### config.mk
export PLATFORM = ihp-sg13g2
export DESIGN_NAME = adder_query_sequencer
export DESIGN_NICKNAME = d
export VERILOG_FILES = /design/src/rtl/adder_query_pkg.sv /design/src/rtl/adder_query_sequencer_sat_counter.sv /design/src/rtl/adder_query_sequencer.sv
export SDC_FILE = /design/constraint.sdc
export NUM_CORES = 1
export LEC_CHECK = 0
export CORE_MARGIN = 25
export CORE_UTILIZATION = 65
export DETAILED_ROUTE_END_ITERATION = 8
export DONT_BUFFER_PORTS = 1
export GPL_TIMING_DRIVEN = 0
export PLACE_DENSITY = 0.85
export REMOVE_ABC_BUFFERS = 1
export SLEW_MARGIN = 20
export SYNTH_ARGS = -nofsm -noshare
export SYNTH_HDL_FRONTEND = slang
export SYNTH_SLANG_ARGS = --single-unit
### constraint.sdc
create_clock -name clk -period 3.6 [get_ports clk]
set_clock_uncertainty 0.1 [all_clocks]
set_input_delay 0.54 -clock clk [delete_from_list [all_inputs] [get_ports clk]]
set_output_delay 0.54 -clock clk [all_outputs]
set_load 0.01 [all_outputs]
### src/rtl/adder_query_pkg.sv
// Shared types and defaults for the locked-adder query sequencer.
package adder_query_pkg;

  localparam int WIDTH_DEF    = 8;
  localparam int SETTLE_DEF   = 1;
  localparam int CNT_W_DEF    = 16;
  localparam int SETTLE_MIN   = 1;
  localparam int SETTLE_MAX   = 15;
  localparam int SETTLE_CNT_W = 4;

  typedef enum logic [1:0] {
    ST_IDLE   = 2'd0,
    ST_SETTLE = 2'd1,
    ST_HOLD   = 2'd2
  } state_t;

endpackage

### src/rtl/adder_query_sequencer_sat_counter.sv
// Saturating up-counter with synchronous clear; clear has priority over increment.
module sat_counter #(
  parameter int W = 16
) (
  input  logic         clk,
  input  logic         rst_n,
  input  logic         inc,
  input  logic         clr,
  output logic [W-1:0] count
);

  always_ff @(posedge clk) begin
    if (!rst_n) begin
      count <= '0;
    end else if (clr) begin
      count <= '0;
    end else if (inc && (count != {W{1'b1}})) begin
      count <= count + W'(1);
    end
  end

endmodule

### src/rtl/adder_query_sequencer.sv
// Drives operand pairs into an external combinational adder, samples its sum
// after a settle window and compares it with a locally computed golden sum.
module adder_query_sequencer
  import adder_query_pkg::*;
#(
  parameter int WIDTH  = WIDTH_DEF,
  parameter int SETTLE = SETTLE_DEF,
  parameter int CNT_W  = CNT_W_DEF
) (
  input  logic             clk,
  input  logic             rst_n,
  input  logic             in_valid,
  output logic             in_ready,
  input  logic [WIDTH-1:0] in_a,
  input  logic [WIDTH-1:0] in_b,
  output logic [WIDTH-1:0] dut_a,
  output logic [WIDTH-1:0] dut_b,
  input  logic [WIDTH:0]   dut_sum,
  output logic             res_valid,
  input  logic             res_ready,
  output logic [WIDTH:0]   res_sum,
  output logic [WIDTH:0]   res_expected,
  output logic             res_match,
  input  logic             clr_cnt,
  output logic [CNT_W-1:0] query_cnt,
  output logic [CNT_W-1:0] mismatch_cnt,
  output logic             busy,
  output state_t           state
);

  // Handshakes: a transfer happens on a rising edge where valid and ready are
  // both 1; valid holds its payload stable until that edge.

  localparam logic [SETTLE_CNT_W-1:0] SETTLE_LOAD = SETTLE_CNT_W'(SETTLE - 1);

  state_t                  state_next;
  logic                    accept;
  logic                    capture;
  logic [SETTLE_CNT_W-1:0] settle_cnt;
  logic [WIDTH:0]          golden;
  logic                    match_now;

  // Full-width sum: the carry lands in bit WIDTH rather than wrapping.
  assign golden    = {1'b0, dut_a} + {1'b0, dut_b};
  assign match_now = (dut_sum == golden);

  assign in_ready  = (state == ST_IDLE);
  assign res_valid = (state == ST_HOLD);
  assign busy      = (state != ST_IDLE);

  always_ff @(posedge clk) begin
    if (!rst_n) state <= ST_IDLE;
    else        state <= state_next;
  end

  always_comb begin
    state_next = state;
    accept     = 1'b0;
    capture    = 1'b0;
    case (state)
      ST_IDLE: begin
        if (in_valid) begin
          accept     = 1'b1;
          state_next = ST_SETTLE;
        end
      end
      ST_SETTLE: begin
        if (settle_cnt == '0) begin
          capture    = 1'b1;
          state_next = ST_HOLD;
        end
      end
      ST_HOLD: begin
        if (res_ready) state_next = ST_IDLE;
      end
      default: state_next = ST_IDLE;
    endcase
  end

  // Operands stay parked after capture so the adder does not toggle while idle.
  always_ff @(posedge clk) begin
    if (!rst_n) begin
      dut_a        <= '0;
      dut_b        <= '0;
      settle_cnt   <= '0;
      res_sum      <= '0;
      res_expected <= '0;
      res_match    <= 1'b0;
    end else begin
      if (accept) begin
        dut_a      <= in_a;
        dut_b      <= in_b;
        settle_cnt <= SETTLE_LOAD;
      end else if ((state == ST_SETTLE) && (settle_cnt != '0)) begin
        settle_cnt <= settle_cnt - SETTLE_CNT_W'(1);
      end
      if (capture) begin
        res_sum      <= dut_sum;
        res_expected <= golden;
        res_match    <= match_now;
      end
    end
  end

  sat_counter #(.W(CNT_W)) u_query_cnt (
    .clk   (clk),
    .rst_n (rst_n),
    .inc   (capture),
    .clr   (clr_cnt),
    .count (query_cnt)
  );

  sat_counter #(.W(CNT_W)) u_mismatch_cnt (
    .clk   (clk),
    .rst_n (rst_n),
    .inc   (capture && !match_now),
    .clr   (clr_cnt),
    .count (mismatch_cnt)
  );

endmodule

### ihp-sg13g2_excerpts/config.mk
# Some lines of ihp-sg13g2/config.mk
# A value set with ?= is a default, which the design's own settings replace.
export DONT_USE_CELLS += \
sg13g2_lgcp_1 \
sg13g2_sighold \
sg13g2_slgcp_1 \
sg13g2_dfrbp_2
export CORE_MARGIN ?= 17.5
export PLACE_DENSITY ?= 0.65
export MIN_ROUTING_LAYER    ?= Metal2
export MAX_ROUTING_LAYER    ?= Metal5
### ihp-sg13g2_excerpts/tech.lef
# Some lines of ihp-sg13g2/lef/sg13g2_tech.lef
LAYER Metal1
  TYPE ROUTING ;
  DIRECTION HORIZONTAL ;
  PITCH 0.42 ;
  WIDTH 0.16 ;
END Metal1
LAYER Metal2
  TYPE ROUTING ;
  DIRECTION VERTICAL ;
  PITCH 0.48 ;
  WIDTH 0.20 ;
END Metal2
LAYER Metal3
  TYPE ROUTING ;
  DIRECTION HORIZONTAL ;
  PITCH 0.42 ;
  WIDTH 0.20 ;
END Metal3
LAYER Metal4
  TYPE ROUTING ;
  DIRECTION VERTICAL ;
  PITCH 0.48 ;
  WIDTH 0.20 ;
END Metal4
LAYER Metal5
  TYPE ROUTING ;
  DIRECTION HORIZONTAL ;
  PITCH 0.42 ;
  WIDTH 0.20 ;
END Metal5
# Some lines of ihp-sg13g2/lef/sg13g2_stdcell.lef
SITE CoreSite
  CLASS CORE ;
  SIZE 0.48 BY 3.78 ;
END CoreSite
### ihp-sg13g2_excerpts/setRC.tcl
# Some lines of ihp-sg13g2/setRC.tcl
# Resistance in kohm and capacitance in pF, per um of wire. Final timing uses extracted values instead.
set_layer_rc -layer Metal2 -resistance 2.53519E-03 -capacitance 1.69121E-04
set_layer_rc -layer Metal3 -resistance 1.54329E-03 -capacitance 1.82832E-04
set_layer_rc -layer Metal4 -resistance 6.31424E-04 -capacitance 1.66454E-04
set_layer_rc -layer Metal5 -resistance 6.84051E-04 -capacitance 8.57431E-05
set_wire_rc -signal -resistance 2.07259E-03 -capacitance 1.73072E-04
set_wire_rc -clock -resistance 2.48603E-03 -capacitance 1.44812E-04
### ihp-sg13g2_excerpts/cells.lib
/* An excerpt, not the whole library; the values are those that the flow read. Cells: for some kinds
   of gate, the type with the most instances after synthesis of run 1. It also covers part of the
   worst setup path after synthesis of run 1. Delay tables are given for some arcs of that path, cut
   to the rows and columns near its slews and loads. Where several tables fit an arc's edges, the
   slowest sets its delay; tables that set no delay on this path are left out. Further tables are
   examples, with their first few index points only. Everything else is left out. */
/* ihp-sg13g2/lib/sg13g2_stdcell_typ_1p20V_25C.lib */
library (sg13g2_stdcell_typ_1p20V_25C) {
  delay_model : table_lookup;
  capacitive_load_unit (1,pf);
  leakage_power_unit : "1pW";
  time_unit : "1ns";
  voltage_unit : "1V";
  nom_temperature : 25;
  nom_voltage : 1.2;
  operating_conditions (sg13g2_stdcell_typ_1p20V_25C) {
    process : 1;
    temperature : 25;
    voltage : 1.2;
  }
  power_lut_template (POWER_7x7ds1) {
    variable_1 : input_transition_time;
    variable_2 : total_output_net_capacitance;
  }
  lu_table_template (TIMING_DELAY_7x7ds1) {
    variable_1 : input_net_transition;
    variable_2 : total_output_net_capacitance;
  }
  power_lut_template (passive_POWER_7x1ds1) {
    variable_1 : input_transition_time;
  }
  cell (sg13g2_a21oi_1) {
    area : 9.072;
    cell_leakage_power : 114.477;
    pin (Y) {
      direction : "output";
      function : "!((A1*A2)+B1)";
      max_capacitance : 0.3;
      internal_power () {
        related_pin : "B1";
        rise_power (POWER_7x7ds1) {
          index_1 ("0.0186, 0.0966, 0.174");
          index_2 ("0.001, 0.0234, 0.039");
          values ( \
            "0.00220478, 0.00264468, 0.0026041", \
            "0.00214634, 0.00240001, 0.00244723", \
            "0.00229774, 0.00232475, 0.00238325" \
          );
        }
      }
    }
    pin (A1) {
      direction : "input";
      capacitance : 0.00301392;
    }
    pin (A2) {
      direction : "input";
      capacitance : 0.00304949;
    }
    pin (B1) {
      direction : "input";
      capacitance : 0.00287829;
    }
  }
  cell (sg13g2_and2_1) {
    area : 9.072;
    cell_leakage_power : 137.61;
    pin (X) {
      direction : "output";
      function : "(A*B)";
      max_capacitance : 0.3;
    }
    pin (A) {
      direction : "input";
      capacitance : 0.00254256;
    }
    pin (B) {
      direction : "input";
      capacitance : 0.00253612;
    }
  }
  cell (sg13g2_and4_1) {
    area : 14.5152;
    pin (X) {
      direction : "output";
      function : "(A*B*C*D)";
      max_capacitance : 0.3;
      timing () {
        related_pin : "D";
        timing_sense : positive_unate;
        timing_type : combinational;
        cell_rise (TIMING_DELAY_7x7ds1) {
          index_1 ("0.0966, 0.174");
          index_2 ("0.001, 0.0234, 0.039");
          values ( \
            "0.167619, 0.250848, 0.296248", \
            "0.188147, 0.272422, 0.317811" \
          );
        }
      }
    }
    pin (A) {
      direction : "input";
      capacitance : 0.00236977;
    }
    pin (B) {
      direction : "input";
      capacitance : 0.00249579;
    }
    pin (C) {
      direction : "input";
      capacitance : 0.00249119;
    }
    pin (D) {
      direction : "input";
      capacitance : 0.00249915;
    }
  }
  cell (sg13g2_buf_8) {
    area : 23.5872;
    pin (X) {
      direction : "output";
      function : "A";
      max_capacitance : 2.4;
      timing () {
        related_pin : "A";
        timing_sense : positive_unate;
        timing_type : combinational;
        cell_rise (TIMING_DELAY_7x7ds1) {
          index_1 ("0.174, 0.3294, 0.6408");
          index_2 ("0.001, 0.1872");
          values ( \
            "0.118276, 0.194256", \
            "0.153844, 0.234287", \
            "0.202884, 0.292883" \
          );
        }
      }
    }
    pin (A) {
      direction : "input";
      capacitance : 0.00856578;
    }
  }
  cell (sg13g2_dfrbpq_1) {
    area : 48.9888;
    cell_leakage_power : 510.516;
    pin (Q) {
      direction : "output";
      function : "IQ";
      max_capacitance : 0.3;
    }
    pin (CLK) {
      direction : "input";
      capacitance : 0.00276968;
      internal_power () {
        rise_power (passive_POWER_7x1ds1) {
          index_1 ("0.0186, 0.0966");
          values ( \
            "0.0110468, 0.0106605" \
          );
        }
      }
    }
    pin (D) {
      direction : "input";
      capacitance : 0.00141962;
    }
    pin (RESET_B) {
      direction : "input";
      capacitance : 0.00508666;
    }
    ff (IQ,IQN) {
      clear : "RESET_B'";
      clocked_on : "CLK";
      next_state : "D";
    }
  }
  cell (sg13g2_mux2_1) {
    area : 18.144;
    pin (X) {
      direction : "output";
      function : "(!S*A0)+(S*A1)";
      max_capacitance : 0.3;
      timing () {
        related_pin : "S";
        timing_sense : negative_unate;
        timing_type : combinational;
        when : "(A0 * !A1)";
        cell_rise (TIMING_DELAY_7x7ds1) {
          index_1 ("0.0186, 0.0966");
          index_2 ("0.001, 0.0234");
          values ( \
            "0.115562, 0.184804", \
            "0.148863, 0.218209" \
          );
        }
      }
    }
    pin (A0) {
      direction : "input";
      capacitance : 0.00278055;
    }
    pin (A1) {
      direction : "input";
      capacitance : 0.00288461;
    }
    pin (S) {
      direction : "input";
      capacitance : 0.00505031;
    }
  }
  cell (sg13g2_nand2_1) {
    area : 7.2576;
    cell_leakage_power : 81.2456;
    pin (Y) {
      direction : "output";
      function : "!(A*B)";
      max_capacitance : 0.3;
    }
    pin (A) {
      direction : "input";
      capacitance : 0.00288593;
    }
    pin (B) {
      direction : "input";
      capacitance : 0.00297812;
    }
  }
  cell (sg13g2_nand4_1) {
    area : 10.8864;
    pin (Y) {
      direction : "output";
      function : "!(A*B*C*D)";
      max_capacitance : 0.3;
      timing () {
        related_pin : "A";
        timing_sense : negative_unate;
        timing_type : combinational;
        cell_fall (TIMING_DELAY_7x7ds1) {
          index_1 ("0.0186, 0.0966, 0.174");
          index_2 ("0.001, 0.0234, 0.039");
          values ( \
            "0.0571422, 0.23621, 0.358715", \
            "0.0832838, 0.269501, 0.392465", \
            "0.101703, 0.302745, 0.426483" \
          );
        }
      }
    }
    pin (A) {
      direction : "input";
      capacitance : 0.00287103;
    }
    pin (B) {
      direction : "input";
      capacitance : 0.00301034;
    }
    pin (C) {
      direction : "input";
      capacitance : 0.00302907;
    }
    pin (D) {
      direction : "input";
      capacitance : 0.00299934;
    }
  }
  cell (sg13g2_nor2_1) {
    area : 7.2576;
    cell_leakage_power : 82.9235;
    pin (Y) {
      direction : "output";
      function : "!(A+B)";
      max_capacitance : 0.3;
    }
    pin (A) {
      direction : "input";
      capacitance : 0.00304068;
    }
    pin (B) {
      direction : "input";
      capacitance : 0.00291906;
    }
  }
  cell (sg13g2_nor3_2) {
    area : 16.3296;
    pin (Y) {
      direction : "output";
      function : "!(A+B+C)";
      max_capacitance : 0.6;
      timing () {
        related_pin : "C";
        timing_sense : negative_unate;
        timing_type : combinational;
        cell_fall (TIMING_DELAY_7x7ds1) {
          index_1 ("0.0186, 0.0966");
          index_2 ("0.001, 0.0468");
          values ( \
            "0.0219158, 0.0750388", \
            "0.0433905, 0.121461" \
          );
        }
      }
    }
    pin (A) {
      direction : "input";
      capacitance : 0.00575969;
    }
    pin (B) {
      direction : "input";
      capacitance : 0.0057518;
    }
    pin (C) {
      direction : "input";
      capacitance : 0.00557185;
    }
  }
  cell (sg13g2_o21ai_1) {
    area : 9.072;
    pin (Y) {
      direction : "output";
      function : "!((A1+A2)*B1)";
      max_capacitance : 0.3;
      timing () {
        related_pin : "A2";
        timing_sense : negative_unate;
        timing_type : combinational;
        cell_rise (TIMING_DELAY_7x7ds1) {
          index_1 ("0.0966, 0.174");
          index_2 ("0.001, 0.0234, 0.039");
          values ( \
            "0.0878974, 0.251992, 0.359716", \
            "0.108542, 0.286795, 0.394957" \
          );
        }
      }
    }
    pin (A1) {
      direction : "input";
      capacitance : 0.00337155;
    }
    pin (A2) {
      direction : "input";
      capacitance : 0.0033406;
    }
    pin (B1) {
      direction : "input";
      capacitance : 0.00320963;
    }
  }
  cell (sg13g2_xnor2_1) {
    area : 14.5152;
    pin (Y) {
      direction : "output";
      function : "!(A^B)";
      max_capacitance : 0.3;
      timing () {
        related_pin : "A";
        timing_sense : non_unate;
        timing_type : combinational;
        cell_rise (TIMING_DELAY_7x7ds1) {
          index_1 ("0.0186, 0.0966");
          index_2 ("0.001, 0.0234");
          values ( \
            "0.0543961, 0.186415", \
            "0.0819378, 0.218583" \
          );
        }
      }
    }
    pin (A) {
      direction : "input";
      capacitance : 0.00562179;
    }
    pin (B) {
      direction : "input";
      capacitance : 0.00508831;
    }
  }
}
======== Cells and area after synthesis of run 1, for the excerpt's cell types ========
instances and area
  cell type         count  area of all instances (um^2)
  dfrbpq_1          73     3576.2
  nand2_1           61     442.7
  nor2_1            58     420.9
  a21oi_1           50     453.6
  and2_1            26     235.9
  xnor2_1           25     362.9
  mux2_1            15     272.2
  o21ai_1           15     136.1
  nand4_1           8      87.1
  and4_1            5      72.6
  buf_8             2      47.2
  nor3_2            2      32.7
  other types (20)  148    1413.3
  total             488    7553.3

======== Cell delays on the worst setup path before layout of run 1 ========
OpenSTA, ideal clock, no wires.
launch
  path type ............................... input port to flip-flop
  arrival at the input port ............... 0.5400 ns
arcs
  cell type  arc      edge in and out  input slew (ns)  fanout  output load (pF)  arc delay (ns)  arrival at the output (ns)
  xnor2_1    A -> Y   fall -> rise     0.0000           3       0.0104            0.1026          0.6426
  mux2_1     S -> X   rise -> fall     0.1275           1       0.0030            0.1864          0.8290
  nor4_1     A -> Y   fall -> rise     0.0360           1       0.0026            0.1400          0.9690
  and4_1     D -> X   rise -> rise     0.1079           1       0.0029            0.1777          1.1468
  nand4_1    A -> Y   rise -> fall     0.0389           2       0.0054            0.0995          1.2462
  o21ai_1    A2 -> Y  fall -> rise     0.1051           3       0.0147            0.1912          1.4374
  buf_8      A -> X   rise -> rise     0.1843           10      0.0415            0.1372          1.5746
  nor3_2     C -> Y   rise -> fall     0.0410           1       0.0050            0.0334          1.6080
  mux2_1     S -> X   fall -> rise     0.0353           1       0.0014            0.1239          1.7320
at the end point
  arrival time ............................ 1.7320 ns
  data required time ...................... 3.3819 ns
  setup slack ............................. 1.6499 ns

==> results of run 1 <==
-- cell families after synthesis --
| logic type | synth area share |
|---|---|
| buffers and inverters | 0.0507 |
| AOI/OAI and AO/OA | 0.0992 |
| muxes | 0.0360 |
| xor gates and xnor gates | 0.0749 |
| DFF | 0.473 |
| and+or+nand+nor | 0.265 |
| other | 0.000961 |
-- sequential cells by signal, indices dropped and copies added, names as in the netlist --
name,cells
res_sum,9
state,2
settle_cnt,4
u_query_cnt.count,16
dut_b,8
dut_a,8
res_match,1
u_mismatch_cnt.count,16
res_expected,9
-- worst paths after layout --
path                      start                      end  slack [ns]
setup / recovery       dut_b[5]  u_mismatch_cnt.count[7]        1.27
hold / removal            rst_n          res_expected[3]        0.19
setup reg to reg       dut_b[5]  u_mismatch_cnt.count[7]        1.27
hold reg to reg   settle_cnt[1]            settle_cnt[1]        0.21
-- area by class of cell --
class | instances | share of cell area
tie | 73 | 0.0630
sequential | 73 | 0.425
multi-input combinational | 364 | 0.427
inverter | 18 | 0.0117
clock inverter | 7 | 0.00453
timing repair buffer | 26 | 0.0224
clock buffer | 17 | 0.0466
-- worst max-delay path, stage by stage, from the launching register on --
cell and delay, ns:
dfrbpq_1 0.26, xnor2_1 0.30, mux2_1 0.23, a21o_1 0.12
nor4_1 0.18, and4_1 0.22, nand4_1 0.15, o21ai_1 0.18
buf_1 0.24, nor3_1 0.09, mux2_1 0.14
-- report_power, final --
group | internal [µW] | switching (µW)
sequential | 1130 | 29.1
combinational | 53.7 | 90.1
clock | 340 | 218
total | 1530 | 337
-- layer usage --
layer,up-vias,share of wire,global-route usage
Metal2,1546,0.54,0.216
Metal4,0,0.027,0.000373
Metal5,-,0,0
Metal3,90,0.43,0.127
Metal1,1797,-,-
-- Yosys cell counts, types with 13 or more instances --
cell type,number,share of area
buf_1,22,0.021
and2_1,26,0.031
nor2_1,58,0.056
nand3_1,25,0.030
mux2_1,15,0.036
nand2_1,61,0.059
o21ai_1,15,0.018
nor3_1,13,0.016
inv_1,18,0.013
a21oi_1,50,0.060
xor2_1,14,0.027
dfrbpq_1,73,0.47
xnor2_1,25,0.048
-- metrics by stage --
step / setup slack, ns / hold slack (ns)
6_report: 1.27 / 0.194
5_1_grt: 1.11 / 0.172
4_1_cts: 1.27 / 0.187
3_5_place_dp: 1.28 / 0.205
3_3_place_gp: 1.11 / 0.191
2_1_floorplan: 1.45 / 0.173
==> impl_results.md, run 1 <==
* Outcome: finished, violations left
* Failing checks: fanout limit
* Multi-input gate area at 3590 µm²
* I/O pin total at just over 100
* Starting density of the core at 0.667
* Core box area at approximately 11,000 µm²
* DR DRC count at 0
* Hold Path Class: input pin to flop
* Well Taps at 0
* Vias/cell at 5.94
* CTS tree: done
* Worst reg2reg path depth at 10
* Worst slew pin tran at around 0.31 ns
* Routed Antenna Nets at 0
* Fillers at 497
* Initial antenna violation count at 0
* Vias in the first global route at roughly 3,400
* Largest net degree at the start of global routing at 20
* Max Cap Viol at 0
* Total Routing Usage GR at 0.0833
* Dpl cells at 554
* CP max FO at 8
* Crit end category: flop
* #FFs+latches synth at 73
* Clock-pin slew of the registers on the worst-case setup and hold paths at 0.03 ns
* Unrepaired setup endpoints after global routing: no
* Final Cell Area at 8410 µm²
* Clock Latency Late Sink at roughly 0.33 ns
* Max-fanout violation count at 1
* Register Area at between 3000 and 4000 µm²
* N_diodes at 0
* Cell count after synthesis at 488
* WS Path Type: flop to flop
* DRT Wirelength at 14,900 µm
* Power Total at 1860 µW
* Min Tclk post-route at around 2.3 ns
* Hold Buf Count CTS at 0
* Row cnt at 28
* DR vias at 3,433
* Leakage power at 0.224 µW
* Die Wd at 158 µm
* Commonest cells after routing, fill and taps aside: dfrbpq_1, tiehi, nand2_1, nor2_1, a21oi_1
* Total gr overflow at 0
* Ys Warns at 1
* Setup bufs post-CTS at 0
* Crit share post-route at 0.649
* Power per cell area at 222 nW/µm²
* Post-layout nets at 603
* H-tree depth at 4
* GP Congestion at roughly 0.53
* Post-DP HPWL at 12,100 µm
* IO buf count at 0
* Post-route setup TNS at 0 ns
* DR pass1 iterations at 4
* Max_slew headroom at 0.877
* Syn-to-layout area delta at 11.3%
* CP startpoint kind: flop
* Fin cells at 578
* First-pass GRT wire length at 22,900 µm
* Fin util at 0.742
* Placed inst area at 7980 µm²
* Post-Syn Area at 7550 µm²
* Wire per inst at roughly 26 µm
* Share of layout cells above drive strength 1 at 0.0381
* Distinct cell type count after synthesis at 32
* Hold Path Cell Cnt at 1
* WP data arrival at 2.45 ns
* Final Setup Violations at 0
* Routed Metal4 length at 404 µm
* Full die area at 24,900 µm²
* Syn_area_per_cell at roughly 15 µm²
* Num CTS Buffers at 17
* WP data required at 3.72 ns
* Die extent in y at 158 µm
* Max Freq at 428 MHz
* DRT Metal2 WL at 8040 µm
* VDD IR max at 3.79 mV
* Metal3 wire len at between 6000 and 7000 µm
* Clock Tree Root: buf_4
* Top FF cell, synth: dfrbpq_1
* Clk sinks at 73
* Hold Vio Cnt, Final at 0
* Post-cts sizing count at 0
* Post-synthesis sequential area ratio at 0.473
* Final number of max-transition violations at 0
* First-iteration detailed-routing DRC count at 230
* CTS Buffer Depth at 2
No activity file was read; power rests on OpenSTA's default activity.
==> inputs of run 2 (changes only) <==
CORE_UTILIZATION = 63   (was 65)
PLACE_DENSITY = 0.83   (was 0.85)
clock period = 2.2 ns   (was 3.6 ns; I/O delays follow)
==> run 2 against run 1 <==
Effect of this change:
- the run still ends with fanout limit unresolved
- via count rose by 9.9%
- sequential power grew 65%
- flip-flop and latch count is the same
- power grew 68%
- hold slack got worse by 0.19 ns
- critical path type unchanged
- critical endpoint is now u_mismatch_cnt.count[9]
- largest power group unchanged
- highest routed layer is now Metal5
==> impl_results.md, run 2 (same netlist as run 1, synthesis figures left out) <==
* Power per cell area at 344 nW/µm² (+55%)
* CTS Buffer Depth at 2 (unchanged)
* GP Congestion at 0.537 (+1.6%)
* Clock Latency Late Sink at 0.34 ns (about the same)
* Unrepaired setup endpoints after global routing: no
* CTS tree: done
* Commonest cells after routing, fill and taps aside: tiehi, nand2_1, dfrbpq_1, nor2_1, buf_1
* Syn-to-layout area delta at 20.4%
* N_diodes at 0 (unchanged)
* Full die area at 25,400 µm² (+2.2%)
* Final Setup Violations at 0 (unchanged)
* First-iteration detailed-routing DRC count at 274 (+19%)
* Well Taps at 0 (unchanged)
* IO buf count at 0 (unchanged)
* Hold Path Class: input pin to flop
* Max Freq at 488 MHz (+14%)
* Leakage power at 0.212 µW (-5.0%)
* Max_slew headroom at 0.895 (+0.0186)
* Post-layout nets at 656 (+8.8%)
* Registers with the most flip-flops: u_mismatch_cnt.count: 16 flops, u_query_cnt.count: 16 flops
* Crit share post-route at 0.931 (+0.283)
* CP max FO at 8 (unchanged)
* Vias in the first global route at 3,607 (+6.3%)
* Die extent in y at 159 µm (+1.1%)
* Routed Antenna Nets at 0 (unchanged)
* Multi-input gate area at 3630 µm² (+1.1%)
* I/O pin total at 102 (unchanged)
* Core box area at 11,500 µm² (+1.8%)
* Commonest non-fill, non-tap cell in the layout: tiehi
* Total gr overflow at 0 (unchanged)
* Num CTS Buffers at 17 (unchanged)
* Crit end category: flop
* Largest net degree at the start of global routing at 20 (unchanged)
* Fillers at 454 (-8.7%)
* Vias/cell at 5.98 (+0.67%)
* DR vias at 3,773 (+9.9%)
* Initial antenna violation count at 0 (unchanged)
* Fin util at 0.788 (+0.0461)
* Post-DP HPWL at 12,200 µm (+0.79%)
* Final number of max-transition violations at 0 (unchanged)
* Clock-pin slew of the registers on the worst-case setup and hold paths at 0.04 ns (about the same)
* Clock Tree Root: buf_4
* Starting density of the core at 0.655 (-0.0117)
* Outcome: finished, violations left
* DR DRC count at 0 (unchanged)
* WS Path Type: flop to flop
* Wire per inst at 25.9 µm (+0.92%)
* Failing checks: fanout limit
* Clk sinks at 73 (unchanged)
* VDD IR max at 3.63 mV (-4.2%)
* WP data arrival at 2.17 ns (-0.28 ns)
* Hold Vio Cnt, Final at 0 (unchanged)
* Die Wd at 159 µm (+1.1%)
* CP startpoint kind: flop
* Max-fanout violation count at 1 (unchanged)
* DR pass1 iterations at 4 (unchanged)
* Total Routing Usage GR at 0.0863 (+0.00302)
* Register Area at 3600 µm² (+0.71%)
* Post-route setup TNS at 0 ns (unchanged)
* Share of layout cells above drive strength 1 at 0.0777 (+0.0396)
* WP data required at 2.32 ns (-1.40 ns)
* Min Tclk post-route at 2.05 ns (-0.286 ns)
* DRT Wirelength at 16,400 µm (+10%)
* H-tree depth at 4 (unchanged)
* First-pass GRT wire length at 25,100 µm (+9.3%)
* Row cnt at 28 (unchanged)
* Max Cap Viol at 0 (unchanged)
* Worst slew pin tran at 0.262 ns (-0.0467 ns)
## run 2: cell count changes in the layout (fill, tap and decap cells not counted), moves of 4 or more
| cell | change |
|---|---|
| buf_2 | +4 |
| buf_1 | +24 |
| dfrbpq_2 | +14 |
| dfrbpq_1 | -14 |
| dlygate4sd3_1 | +24 |
## run 2: area by class of cell
type / count / area share
multi-input cells: 364 / 0.399
flip-flops and latches: 73 / 0.396
repair buffers: 79 / 0.0886
tie cells: 73 / 0.0583
clock buffers: 17 / 0.0431
inverters: 18 / 0.0110
clock inverters: 7 / 0.00419
## run 2: per-layer routing
layer | track usage | up-vias | routed length (µm)
Metal1 | - | 1901 | -
Metal2 | 0.224 | 1721 | 8770
Metal3 | 0.127 | 147 | 6770
Metal4 | 0.00680 | 4 | 751
Metal5 | 0 | - | 76
## run 2: final timing paths
path                       from                       to  slack, ns  cells after the start
setup / recovery       dut_a[7]  u_mismatch_cnt.count[9]       0.15                     12
hold / removal         in_valid                 dut_a[2]      0.008                      2
setup reg to reg       dut_a[7]  u_mismatch_cnt.count[9]       0.15                     12
hold reg to reg   settle_cnt[3]            settle_cnt[3]       0.22                      2
## run 2: critical path, stage by stage (launching register included)
cell,delay (ns)
dfrbpq_2,0.23
xnor2_1,0.11
buf_1,0.10
xnor2_1,0.11
mux2_1,0.19
nor4_2,0.16
and4_1,0.19
nand4_1,0.12
buf_1,0.10
o21ai_1,0.13
buf_2,0.18
nor3_2,0.07
mux2_1,0.14
## run 2: where the power goes
| part | internal (µW) | switching [µW] |
|---|---|---|
| Combinational | 131 | 170 |
| Clock | 558 | 363 |
| Sequential | 1860 | 48.9 |
| Total | 2550 | 581 |
## run 2: what timing repair did
| item | CTS | global route |
|---|---|---|
| pin swaps | 4 | 9 |
| setup endpoints to repair | 15 | 18 |
| gates resized for setup | 6 | 20 |
| setup buffers | 27 | 5 |
| hold buffers | 18 | 6 |
| endpoints found under the hold margin | 22 | 8 |
## run 2: metrics by stage
stage	worst slack, ns	area, µm²	hold slack (ns)	cells	power (µW)
finish	0.151	9090	0.00787	631	3130
global route	0.00377	9090	-0.00174	631	3240
CTS	0.00222	8920	0.00219	624	3120
detailed placement	-0.173	7990	0.210	555	2150
global placement	-0.298	7790	0.195	528	2120
floorplan	0.102	7790	0.173	528	2070
